===== src/rtl/mmio_rgb_pwm_if.sv =====
// Data-memory bus bundle between the core (master) and the RGB PWM responder (slave).
interface mmio_rgb_pwm_if;
  logic [31:0] dmem_address;
  logic [31:0] dmem_data_in;
  logic        dmem_wren;
  logic        dmem_rden;
  logic [31:0] rdata;
  logic        rvalid;

  modport master (
    output dmem_address, dmem_data_in, dmem_wren, dmem_rden,
    input  rdata, rvalid
  );

  modport slave (
    input  dmem_address, dmem_data_in, dmem_wren, dmem_rden,
    output rdata, rvalid
  );
endinterface


===== src/rtl/mmio_rgb_pwm.sv =====
// Memory-mapped LED/RGB PWM responder with double-buffered duties and a prescaled 8-bit counter.
// Define MMIO_RGB_PWM_READBACK_EN to enable register readback and the sticky STATUS logic.
module mmio_rgb_pwm #(
  parameter logic [31:0] BASE_ADDR = 32'h0000_1000
) (
  input  logic               clk,
  input  logic               reset,
  mmio_rgb_pwm_if.slave      bus,
  output logic               led,
  output logic               red,
  output logic               green,
  output logic               blue
);

  // Channel index: 0 = led, 1 = red, 2 = green, 3 = blue.
  logic             en_q, en_d;
  logic [15:0]      prescale_q, prescale_d;
  logic [15:0]      presc_cnt_q, presc_cnt_d;
  logic [7:0]       count_q, count_d;
  logic [3:0][7:0]  shadow_q, shadow_d;
  logic [3:0][7:0]  active_q, active_d;
  logic [3:0]       pins_q, pins_d;
  logic [31:0]      rdata_q, rdata_d;
  logic             rvalid_q, rvalid_d;

  logic             hit;
  logic [2:0]       off;
  logic             wr;
  logic             tick;
  logic             wrap;
  logic [3:0]       on;

`ifdef MMIO_RGB_PWM_READBACK_EN
  logic             wrap_seen_q, wrap_seen_d;
  logic             unused_bits;
  assign unused_bits = ^{bus.dmem_address[1:0], bus.dmem_data_in[31:16]};
`else
  logic             unused_bits;
  assign unused_bits = ^{bus.dmem_address[1:0], bus.dmem_data_in[31:16], bus.dmem_data_in[1]};
`endif

  assign hit  = (bus.dmem_address[31:5] == BASE_ADDR[31:5]);
  assign off  = bus.dmem_address[4:2];
  assign wr   = bus.dmem_wren && hit;
  assign tick = en_q && (presc_cnt_q == prescale_q);
  assign wrap = tick && (count_q == 8'hFF);

  // NOTE: every always_comb target gets a default first so no path can infer a latch.
  always_comb begin
    en_d        = en_q;
    prescale_d  = prescale_q;
    shadow_d    = shadow_q;
    presc_cnt_d = presc_cnt_q;
    count_d     = count_q;
    active_d    = active_q;
    pins_d      = pins_q;

    if (wr) begin
      unique case (off)
        3'd0:    en_d          = bus.dmem_data_in[0];
        3'd1:    prescale_d    = bus.dmem_data_in[15:0];
        3'd2:    shadow_d[0]   = bus.dmem_data_in[7:0];
        3'd3:    shadow_d[1]   = bus.dmem_data_in[7:0];
        3'd4:    shadow_d[2]   = bus.dmem_data_in[7:0];
        3'd5:    shadow_d[3]   = bus.dmem_data_in[7:0];
        default: ;
      endcase
    end

    // Reprogramming the prescaler while running restarts its period; count is kept.
    if (!en_q || (wr && off == 3'd1) || tick) presc_cnt_d = 16'd0;
    else                                      presc_cnt_d = presc_cnt_q + 16'd1;

    if (!en_q)     count_d = 8'd0;
    else if (tick) count_d = count_q + 8'd1;

    // Duties become active only at a period boundary, or continuously while disabled.
    if (!en_q || wrap) active_d = shadow_q;

    for (int i = 0; i < 4; i++) on[i] = en_q && (count_q < active_q[i]);
    pins_d = {~on[3:1], on[0]};
  end

  always_comb begin
    rvalid_d = bus.dmem_rden && hit;
    rdata_d  = 32'd0;
`ifdef MMIO_RGB_PWM_READBACK_EN
    wrap_seen_d = wrap_seen_q;
    if (wrap)                                              wrap_seen_d = 1'b1;
    else if (wr && off == 3'd0 && bus.dmem_data_in[1])     wrap_seen_d = 1'b0;

    if (rvalid_d) begin
      unique case (off)
        3'd0:    rdata_d = {31'd0, en_q};
        3'd1:    rdata_d = {16'd0, prescale_q};
        3'd2:    rdata_d = {24'd0, shadow_q[0]};
        3'd3:    rdata_d = {24'd0, shadow_q[1]};
        3'd4:    rdata_d = {24'd0, shadow_q[2]};
        3'd5:    rdata_d = {24'd0, shadow_q[3]};
        3'd6:    rdata_d = {16'd0, count_q, 7'd0, wrap_seen_q};
        default: rdata_d = 32'd0;
      endcase
    end
`endif
  end

  // NOTE: sequential state uses non-blocking assignments so all registers sample together.
  always_ff @(posedge clk or negedge reset) begin
    if (!reset) begin
      en_q        <= 1'b0;
      prescale_q  <= 16'd0;
      presc_cnt_q <= 16'd0;
      count_q     <= 8'd0;
      shadow_q    <= '0;
      active_q    <= '0;
      pins_q      <= 4'b1110;
      rdata_q     <= 32'd0;
      rvalid_q    <= 1'b0;
    end else begin
      en_q        <= en_d;
      prescale_q  <= prescale_d;
      presc_cnt_q <= presc_cnt_d;
      count_q     <= count_d;
      shadow_q    <= shadow_d;
      active_q    <= active_d;
      pins_q      <= pins_d;
      rdata_q     <= rdata_d;
      rvalid_q    <= rvalid_d;
    end
  end

`ifdef MMIO_RGB_PWM_READBACK_EN
  always_ff @(posedge clk or negedge reset) begin
    if (!reset) wrap_seen_q <= 1'b0;
    else        wrap_seen_q <= wrap_seen_d;
  end
`endif

  assign bus.rdata  = rdata_q;
  assign bus.rvalid = rvalid_q;
  assign led        = pins_q[0];
  assign red        = pins_q[1];
  assign green      = pins_q[2];
  assign blue       = pins_q[3];

endmodule


===== src/flat_wrapper.sv =====
// flat-port wrapper written by rule: the top's interface ports become plain ports
module mmio_rgb_pwm_flat 
#(
  parameter logic [31:0] BASE_ADDR = 32'h0000_1000
)
  (clk, reset, led, red, green, blue, bus_dmem_address, bus_dmem_data_in, bus_dmem_wren, bus_dmem_rden, bus_rdata, bus_rvalid);
  mmio_rgb_pwm_if bus_i ();
  input  logic clk;
  input  logic reset;
  output logic led;
  output logic red;
  output logic green;
  output logic blue;
  input wire logic [$bits(bus_i.dmem_address)-1:0] bus_dmem_address;
  input wire logic [$bits(bus_i.dmem_data_in)-1:0] bus_dmem_data_in;
  input wire logic [$bits(bus_i.dmem_wren)-1:0] bus_dmem_wren;
  input wire logic [$bits(bus_i.dmem_rden)-1:0] bus_dmem_rden;
  output wire logic [$bits(bus_i.rdata)-1:0] bus_rdata;
  output wire logic [$bits(bus_i.rvalid)-1:0] bus_rvalid;
  assign bus_i.dmem_address = bus_dmem_address;
  assign bus_i.dmem_data_in = bus_dmem_data_in;
  assign bus_i.dmem_wren = bus_dmem_wren;
  assign bus_i.dmem_rden = bus_dmem_rden;
  assign bus_rdata = bus_i.rdata;
  assign bus_rvalid = bus_i.rvalid;
  mmio_rgb_pwm #(.BASE_ADDR(BASE_ADDR)) u_core (.clk(clk), .reset(reset), .bus(bus_i), .led(led), .red(red), .green(green), .blue(blue));
endmodule

===== config.mk =====
export PLATFORM = asap7
export DESIGN_NAME = mmio_rgb_pwm_flat
export DESIGN_NICKNAME = d
export VERILOG_FILES = /design/src/rtl/mmio_rgb_pwm_if.sv /design/src/rtl/mmio_rgb_pwm.sv /design/src/flat_wrapper.sv
export SDC_FILE = /design/constraint.sdc
export NUM_CORES = 1
export LEC_CHECK = 0
export ABC_AREA = 1
export BUFFER_PORTS_ARGS = -buffer_cell BUFx2_ASAP7_75t_R
export CORE_MARGIN = 1
export CORE_UTILIZATION = 40
export CORNER = WC
export CTS_CLUSTER_SIZE = 30
export DETAILED_ROUTE_END_ITERATION = 12
export GPL_TIMING_DRIVEN = 0
export PLACE_DENSITY = 0.69
export SLEW_MARGIN = 30
export SYNTH_ARGS = -nofsm -noshare
export SYNTH_HDL_FRONTEND = slang
export SYNTH_SLANG_ARGS = --single-unit

===== constraint.sdc =====
# times in ps, capacitances in fF
create_clock -name clk -period 450 [get_ports clk]
set_clock_uncertainty 20 [all_clocks]
set_input_delay 0 -clock clk [delete_from_list [all_inputs] [get_ports clk]]
set_output_delay 0 -clock clk [all_outputs]
set_load 0.5 [all_outputs]

=== After elaboration in Yosys (flattened, before gate mapping) ===
Index checks and enable logic that the tools add are counted.

* Register bits after elaboration: 110
* Latch bits: 0
* Memory bits (writable): 0
* Bits in read-only memories: 0
* Bits of input ports: 68
* Output and inout bits: 37
* Word-level logic and storage cells: 53
* Memories kept: 0

* Add/subtract/negate cells: 2
* $mul: 0
* Divide/modulo/power cells: 0
* Order comparisons: 4
* Equality and inequality tests: 9
* Shift-type cells: 0
* Muxes and demuxes: 3
* Bitwise operators: 1
* Reduce and logical (&&, ||, !) cells: 20

{| class="wikitable"
|+ Operators with widths
! cell !! number
|-
| $lt A8 B8 Y1 || 4
|-
| $eq A27 B8 Y1 const B || 1
|-
| $add A16 B1 Y16 const B || 1
|-
| $eq A16 B16 Y1 || 1
|-
| $mux W16 || 1
|-
| $mux W8 || 2
|-
| $reduce_and A2 Y1 || 6
|-
| $logic_and A1 B1 Y1 || 9
|-
| $add A8 B1 Y8 const B || 1
|-
| $eq A8 B8 Y1 const B || 1
|-
| $eq A3 B2 Y1 const B || 2
|-
| $eq A3 B3 Y1 const B || 2
|-
| $eq A3 B1 Y1 const B || 1
|-
| $logic_not A3 Y1 || 1
|-
| $logic_or A1 B1 Y1 || 3
|-
| $not A3 Y3 || 1
|-
| $ne A2 B2 Y1 const B || 1
|-
| $logic_not A1 Y1 || 1
|}

=== Logic depth before layout (Yosys ltp) ===
Gate-level depths: netlist of run 1.

* Word-level depth: 6
* Mapped depth: 10

=== Worst setup path before layout of run 1 ===
OpenSTA, ideal clock, no wires.

* Kind: register to register
* From: reg u_core.presc_cnt_q[11]
* To: reg u_core.presc_cnt_q[10]
* Arrival time: 415.4 ps
* Data required time: 393.6 ps
* Path slack: -21.7 ps
* Stages on the path, launching flop included: 10
* Period minus slack after synthesis: 471.7 ps
* Cells stage by stage: DFFASRHQNx1 > XOR2x2 > NOR2x1 > NAND2x1 > NOR2x1 > AOI21x1 > BUFx6f > OAI21x1 > BUFx6f > NOR2x2

* Cells in the longest elaborated chain, start to end: 4

{| class="wikitable"
|+ Ends and longest elaborated chain
! item !! RTL line !! RTL
|-
| start: declaration || mmio_rgb_pwm.sv:18 || <nowiki>logic [15:0] presc_cnt_q, presc_cnt_d;</nowiki>
|-
| start signal: assignment || mmio_rgb_pwm.sv:122 || <nowiki>presc_cnt_q <= presc_cnt_d;</nowiki>
|-
| $eq A16 B16 Y1 || mmio_rgb_pwm.sv:45 || <nowiki>assign tick = en_q && (presc_cnt_q == prescale_q);</nowiki>
|-
| $logic_and A1 B1 Y1 || mmio_rgb_pwm.sv:45 ||
|-
| $logic_or A1 B1 Y1 || mmio_rgb_pwm.sv:71 || <nowiki>if (!en_q || (wr && off == 3'd1) || tick) presc_cnt_d = 16'd0;</nowiki>
|-
| $mux W16 || mmio_rgb_pwm.sv:71 ||
|-
| net u_core.presc_cnt_d[10] || mmio_rgb_pwm.sv:18 ||
|}

The timed path passes the listed nets, and every way through them passes these cells.
A chain may end at the register's enable or synchronous reset.

=== Worst setup path after layout of run 1 ===
* From: reg u_core.prescale_q[8]
* To: reg u_core.presc_cnt_q[13]

* Cells in the longest elaborated chain, start to end: 4

{| class="wikitable"
|+ Ends and longest elaborated chain
! item !! RTL line !! RTL
|-
| start: declaration || mmio_rgb_pwm.sv:17 || <nowiki>logic [15:0] prescale_q, prescale_d;</nowiki>
|-
| start signal: assignment || mmio_rgb_pwm.sv:121 || <nowiki>prescale_q <= prescale_d;</nowiki>
|-
| $eq A16 B16 Y1 || mmio_rgb_pwm.sv:45 ||
|-
| $logic_and A1 B1 Y1 || mmio_rgb_pwm.sv:45 ||
|-
| $logic_or A1 B1 Y1 || mmio_rgb_pwm.sv:71 ||
|-
| $mux W16 || mmio_rgb_pwm.sv:71 ||
|-
| net u_core.presc_cnt_d[13] || mmio_rgb_pwm.sv:18 ||
|}

The timed path passes the listed nets, and every way through them passes these cells.

==> results of run 1 <==
[worst min-delay path by stage]
stage                          from                           endpoint  slack (ps)  cells after the start
2_1_floorplan                 reset         u_core.pins_q[1]$_DFF_PN1_         -63                      0
6_report        bus_dmem_address[2]            u_core.en_q$_DFFE_PN0P_           4                      7
3_5_place_dp                  reset      u_core.count_q[4]$_DFFE_PN0P_        -0.9                      1
5_1_grt         bus_dmem_address[2]            u_core.en_q$_DFFE_PN0P_         0.4                      7
4_1_cts         bus_dmem_address[2]            u_core.en_q$_DFFE_PN0P_         0.1                      7
3_3_place_gp   bus_dmem_data_in[12]  u_core.prescale_q[12]$_DFFE_PN0P_          11                      3
[kinds of logic after synthesis]
kind of cell / Yosys count / synth area share
buffers and inverters: 159 / 0.0949
adder cells (fa/ha/maj): 3 / 0.00412
other: 2 / 0.000916
AO/OA/AOI/OAI: 215 / 0.258
flip-flops: 110 / 0.437
XOR/XNOR: 33 / 0.0559
AND/OR/NAND/NOR: 141 / 0.150
[power by group through the flow]
stage	logic (mW)	registers, mW	clock network [mW]
detailed placement	0.0320	0.160	0
floorplan	0.0171	0.160	0
global route	0.0445	0.154	0.131
finish	0.0419	0.154	0.124
CTS	0.0411	0.154	0.124
global placement	0.0302	0.160	0
[state kept, by name, summed over array words and instances (netlist names)]
signal              cells
u_core.active_q        32
u_core.shadow_q        32
u_core.presc_cnt_q     16
u_core.prescale_q      16
u_core.count_q          8
u_core.pins_q           4
u_core.bus.rvalid       1
u_core.en_q             1
[final cells by class]
type	count	area [um^2]	area share
Clock buffer	9	0.919	0.00733
Inverter	98	4.39	0.0350
Sequential cell	110	41.7	0.333
Timing Repair Buffer	213	16.7	0.133
Multi-Input combinational cell	392	45.5	0.363
Tap cell	112	3.27	0.0261
Buffer	61	5.22	0.0417
Tie cell	142	6.21	0.0496
Clock inverter	7	1.43	0.0114
[worst min-delay path: stages]
cell,delay [ps]
BUFx2,19
BUFx2,27
BUFx2,26
NOR2x1,15
AND2x2,29
NAND2x1,22
OAI21x1,16
[per-layer routing]
layer	track usage	share of wire	routed length (um)
M7	0	0	0
M6	0	0	0
M5	0.0218	0.030	57
M4	0.0193	0.080	154
M3	0.166	0.52	994
M2	0.173	0.37	708
[what timing repair did]
item,in CTS,in global routing
gates cloned,4,1
hold buffers,109,1
hold endpoints to repair,176,1
setup buffers,37,7
pin swaps,12,21
endpoints found under the setup margin,53,54
[layout by cell type, fill, tap and decap left out, drive strengths merged, types with 9 or more instances in the layout]
cell type / instances
TIELO: 32
TIEHI: 110
OAI21: 152
DFFASRHQN: 110
NOR2: 66
XOR2: 27
AO21: 24
NAND2: 31
OR3: 9
AO22: 10
INV: 102
BUF: 283
NAND3: 9
[stage by stage]
| step | setup slack [ps] | hold slack, ps |
|---|---|---|
| 3_5_place_dp | -91.1 | -0.859 |
| 4_1_cts | -6.44 | 0.111 |
| 6_report | -9.73 | 4.12 |
| 3_3_place_gp | -98.8 | 11.4 |
| 2_1_floorplan | -17.5 | -62.8 |
| 5_1_grt | -25.1 | 0.396 |
==> impl_metrics.toml, run 1 <==
[synth]
avgSynthCellArea_um2 = 0.144
yosysTopAreaCell = "DFFASRHQNx1"
synth_flop_cell = "DFFASRHQNx1"
synth_warnings = 1
synthTopCellsByCount = "OAI21x1 (152), DFFASRHQNx1 (110), INVx1 (97), NOR2x1 (56), BUFx2 (49)"
syn-cell-area_um2 = 95.5
postSynthCellCount = 663
synth_cell_types = 33
async_flop_share = 1.00
synth_top_area_share = 0.437
yosys_register_bits = 110
ys_seq_area_frac = 0.437
synthTopCellsByArea = "DFFASRHQNx1 (44%), OAI21x1 (19%), NOR2x1 (5.1%)"
synth.most_common_cell = "OAI21x1"

[pwr]
p_per_area_nw_per_um2 = 2550
p_comb_frac = 0.131
finalPower_uw = 320
ir_drop_v = 0.00122
swShare = 0.339
clkPwrFrac = 0.386
p_leak_nw = 1480
seq_power_share = 0.482
netSwitchingPower_uw = 108
internal_power_uw = 210

[cells_and_area]
utilization = 0.538
n_antenna_cell = 0
final_cells = 1144
final_layout_size_suffix_gt1_frac = 0.358
nNetsFinal = 1095
design_area_um2 = 125
syn_to_final_growth_pct = 31.2
fillers = 1171

[worst_setup_path]
crit_path_max_incr_delay_ps = 111
reg2reg_setup_slack_ps = -10
cp_num_cells = 9
cp_common_cell = "NOR2x1"
required_ps = 504
timing.rr.start = "u_core.prescale_q[8]$_DFFE_PN0P_"
end_kind = "flip-flop"
startpoint = "u_core.prescale_q[8]$_DFFE_PN0P_"
critPathTopFamily = "flip-flops"
cp-start-kind = "flip-flop"
crit_buf_inv = 2
ff2ff_path_depth = 9
path_cells = "XOR2x2 > NOR2x1 > NAND2x1 > NOR2x1 > AOI21x1 > BUFx6f > OAI21x1 > BUFx10 > NOR2x2"
arrival_ps = 514
cp_slowest_cell = "DFFASRHQNx1"
r2r-end = "u_core.presc_cnt_q[13]$_DFF_PN0_"
worstPathMaxFanout = 7
crit_path_end = "u_core.presc_cnt_q[13]$_DFF_PN0_"
crit_type = "reg2reg"

[placed_design]
gp_congestion = 0.570
dp_cells = 971
hpwl_um = 1360
placed_cell_area_um2 = 110
io_buffer_count = 54

[routing]
vias = 6911
via_per_inst = 6.04
wl_per_cell_um = 1.67
wirelength_um = 1920
final_antenna_net_count = 0
dr.pass1.iters = 4
drt_iter0_markers = 142
drc_errors = 0

[die]
die_w_um = 17.5
initial_core_util = 0.411
rows = 56
design.core.area_um2 = 233
ios = 105
die_h_um = 17.5
die-area_um2 = 305

[sta]
period_minus_slack_ps = 460
rsz0062_at_grt = "yes"
fmax_mhz = 2180
relSlewSlack = 0.542
drv_slew = 0
tightest_slew_ps = 147
fin_ws_ps = -9.73
hold_violations = 0
tns_ps = -69.2
fin_crit_sh = 1.02
setup_viol = 35

[global_route]
grt_max_degree = 39
grt_pass1_vias = 6431
grt-ovfl-total = 0
gr-usage-all-layers = 0.0780
grt_pass1_wl_um = 3060

[clock_tree]
clk_latency_ps = 103
root_buffer = "BUFx4"
numCtsBuffers = 9
cts_tree = "done"
clock-sinks = 110
clk_pin_slew_ps = 56
cts_buffer_depth = 2
htreeDepth = 3

[outcome]
status = "finished with violations"
violations = "setup timing"

[worst_hold_path]
hp-class = "in2reg"

[flow_run]
maxCapViolCount = 0
(Power assumes the default switching activity.)
==> run 2, diff against run 1 <==
Settings changed: SLEW_MARGIN 30 to 0, TNS_END_PERCENT from default to 20.
==> impl_metrics.toml, run 2 (synthesized netlist as in run 1, its figures left out) <==
[sta]
period_minus_slack_ps = 472
fin_crit_sh = 1.05
tns_ps = -771
fin_ws_ps = -22.3
hold_violations = 0
setup_viol = 50
hold_slack_ps = 5.38
rsz0062_at_grt = "yes"
drv_slew = 0
relSlewSlack = 0.532
fmax_mhz = 2120
tightest_slew_ps = 150

[placed_design]
gp_congestion = 0.567
hpwl_um = 1370
placed_cell_area_um2 = 110
io_buffer_count = 54
dp_cells = 971
dp_slack_ps = -91.4

[cells_and_area]
final_common_cell = "BUFx2"
design_area_um2 = 124
final_cells = 1139
final_cell_mix = "BUFx2 (245), OAI21x1 (152), DFFASRHQNx1 (110), TIEHIx1 (110), INVx1 (94)"
fillers = 1211
utilization = 0.532
syn_to_final_growth_pct = 29.7
top_regs = "u_core.active_q: 32 flops, u_core.shadow_q: 32 flops"
n_antenna_cell = 0
final_layout_size_suffix_gt1_frac = 0.350
nNetsFinal = 1090

[global_route]
grt_pass1_wl_um = 3140
gr-usage-all-layers = 0.0801
grt_max_degree = 48
grt-ovfl-total = 0
grt_pass1_vias = 6438

[die]
design.core.area_um2 = 233
rows = 56
die-area_um2 = 305
die_w_um = 17.5
initial_core_util = 0.411
ios = 105
die_h_um = 17.5

[outcome]
status = "finished with violations"
violations = "setup timing"

[worst_setup_path]
end_kind = "flip-flop"
arrival_ps = 526
crit_type = "reg2reg"
required_ps = 503
worstPathMaxFanout = 6
cp-start-kind = "flip-flop"

[clock_tree]
clk_pin_slew_ps = 48
htreeDepth = 3
clk_latency_ps = 101
numCtsBuffers = 9
cts_tree = "done"
cts_buffer_depth = 2
root_buffer = "BUFx4"
clock-sinks = 110

[routing]
drt_iter0_markers = 136
wirelength_um = 1920
vias = 6858
dr.pass1.iters = 3
via_per_inst = 6.02
wl_per_cell_um = 1.68
drc_errors = 0
final_antenna_net_count = 0

[flow_run]
maxCapViolCount = 0

[pwr]
ir_drop_v = 0.00123
p_leak_nw = 1460
finalPower_uw = 319
p_per_area_nw_per_um2 = 2580

[worst_hold_path]
hp-class = "in2reg"
-- run 2: changes by cell type in the layout (fill, tap and decap cells not counted), sizes merged --
cell / before / now
CKINVDC: 3 / 0
BUF: 283 / 281
-- run 2: worst paths after layout --
path / startpoint / endpoint / slack [ps] / cells after the start
setup / recovery: u_core.presc_cnt_q[15]$_DFF_PN0_ / u_core.presc_cnt_q[13]$_DFF_PN0_ / -22 / 9
hold / removal: bus_dmem_address[3] / u_core.en_q$_DFFE_PN0P_ / 5 / 7
setup reg to reg: u_core.presc_cnt_q[15]$_DFF_PN0_ / u_core.presc_cnt_q[13]$_DFF_PN0_ / -22 / 9
hold reg to reg: u_core.shadow_q[24]$_DFFE_PN0P_ / u_core.active_q[24]$_DFFE_PN0P_ / 56 / 1
max in group asynchronous: reset / u_core.shadow_q[6]$_DFFE_PN0P_ / 255 / 7
min in group asynchronous: reset / u_core.pins_q[0]$_DFF_PN0_ / 11 / 6
-- run 2: layout make-up --
cell class / instances / area (um^2) / area share
buffer: 61 / 5.22 / 0.0421
clock buffer: 12 / 1.40 / 0.0113
clock inverter: 4 / 0.335 / 0.00271
inverter: 98 / 4.39 / 0.0354
multi-input combinational: 392 / 45.1 / 0.364
sequential: 110 / 41.7 / 0.337
tap: 112 / 3.27 / 0.0264
tie: 142 / 6.21 / 0.0501
timing repair buffer: 208 / 16.3 / 0.132
-- run 2: power breakdown --
part	leakage [nW]	total [mW]	internal [mW]	switching, mW
clock network	29.6	0.123	0.0482	0.0745
logic	1160	0.0420	0.0179	0.0230
registers	263	0.154	0.154	0.00000000804
total	1460	0.319	0.220	0.0974
-- run 2: repair_timing --
action                     in CTS  in global routing
setup endpoints to repair      53                 51
resized for setup              31                  2
setup buffers                  36                  1
pin swaps                       8                 10
hold endpoints to repair      163                  2
gates cloned                    4                  0
hold buffers                  109                  2
-- run 2: layer usage --
layer	global-route usage	up-vias	wire, um
M7	0	-	0
M6	0	0	0
M5	0.0209	2	60
M4	0.0193	57	156
M3	0.167	338	996
M2	0.184	3775	703
M1	-	2686	-
-- run 2: worst max-delay path, stage by stage (launching register included) --
cell and delay, ps:
DFFASRHQNx1 106, XOR2x2 61, NOR2x1 20, NAND2x1 22
NOR2x1 30, AOI21x1 27, BUFx6f 41, OAI21x1 40
BUFx10 56, NOR2x2 15
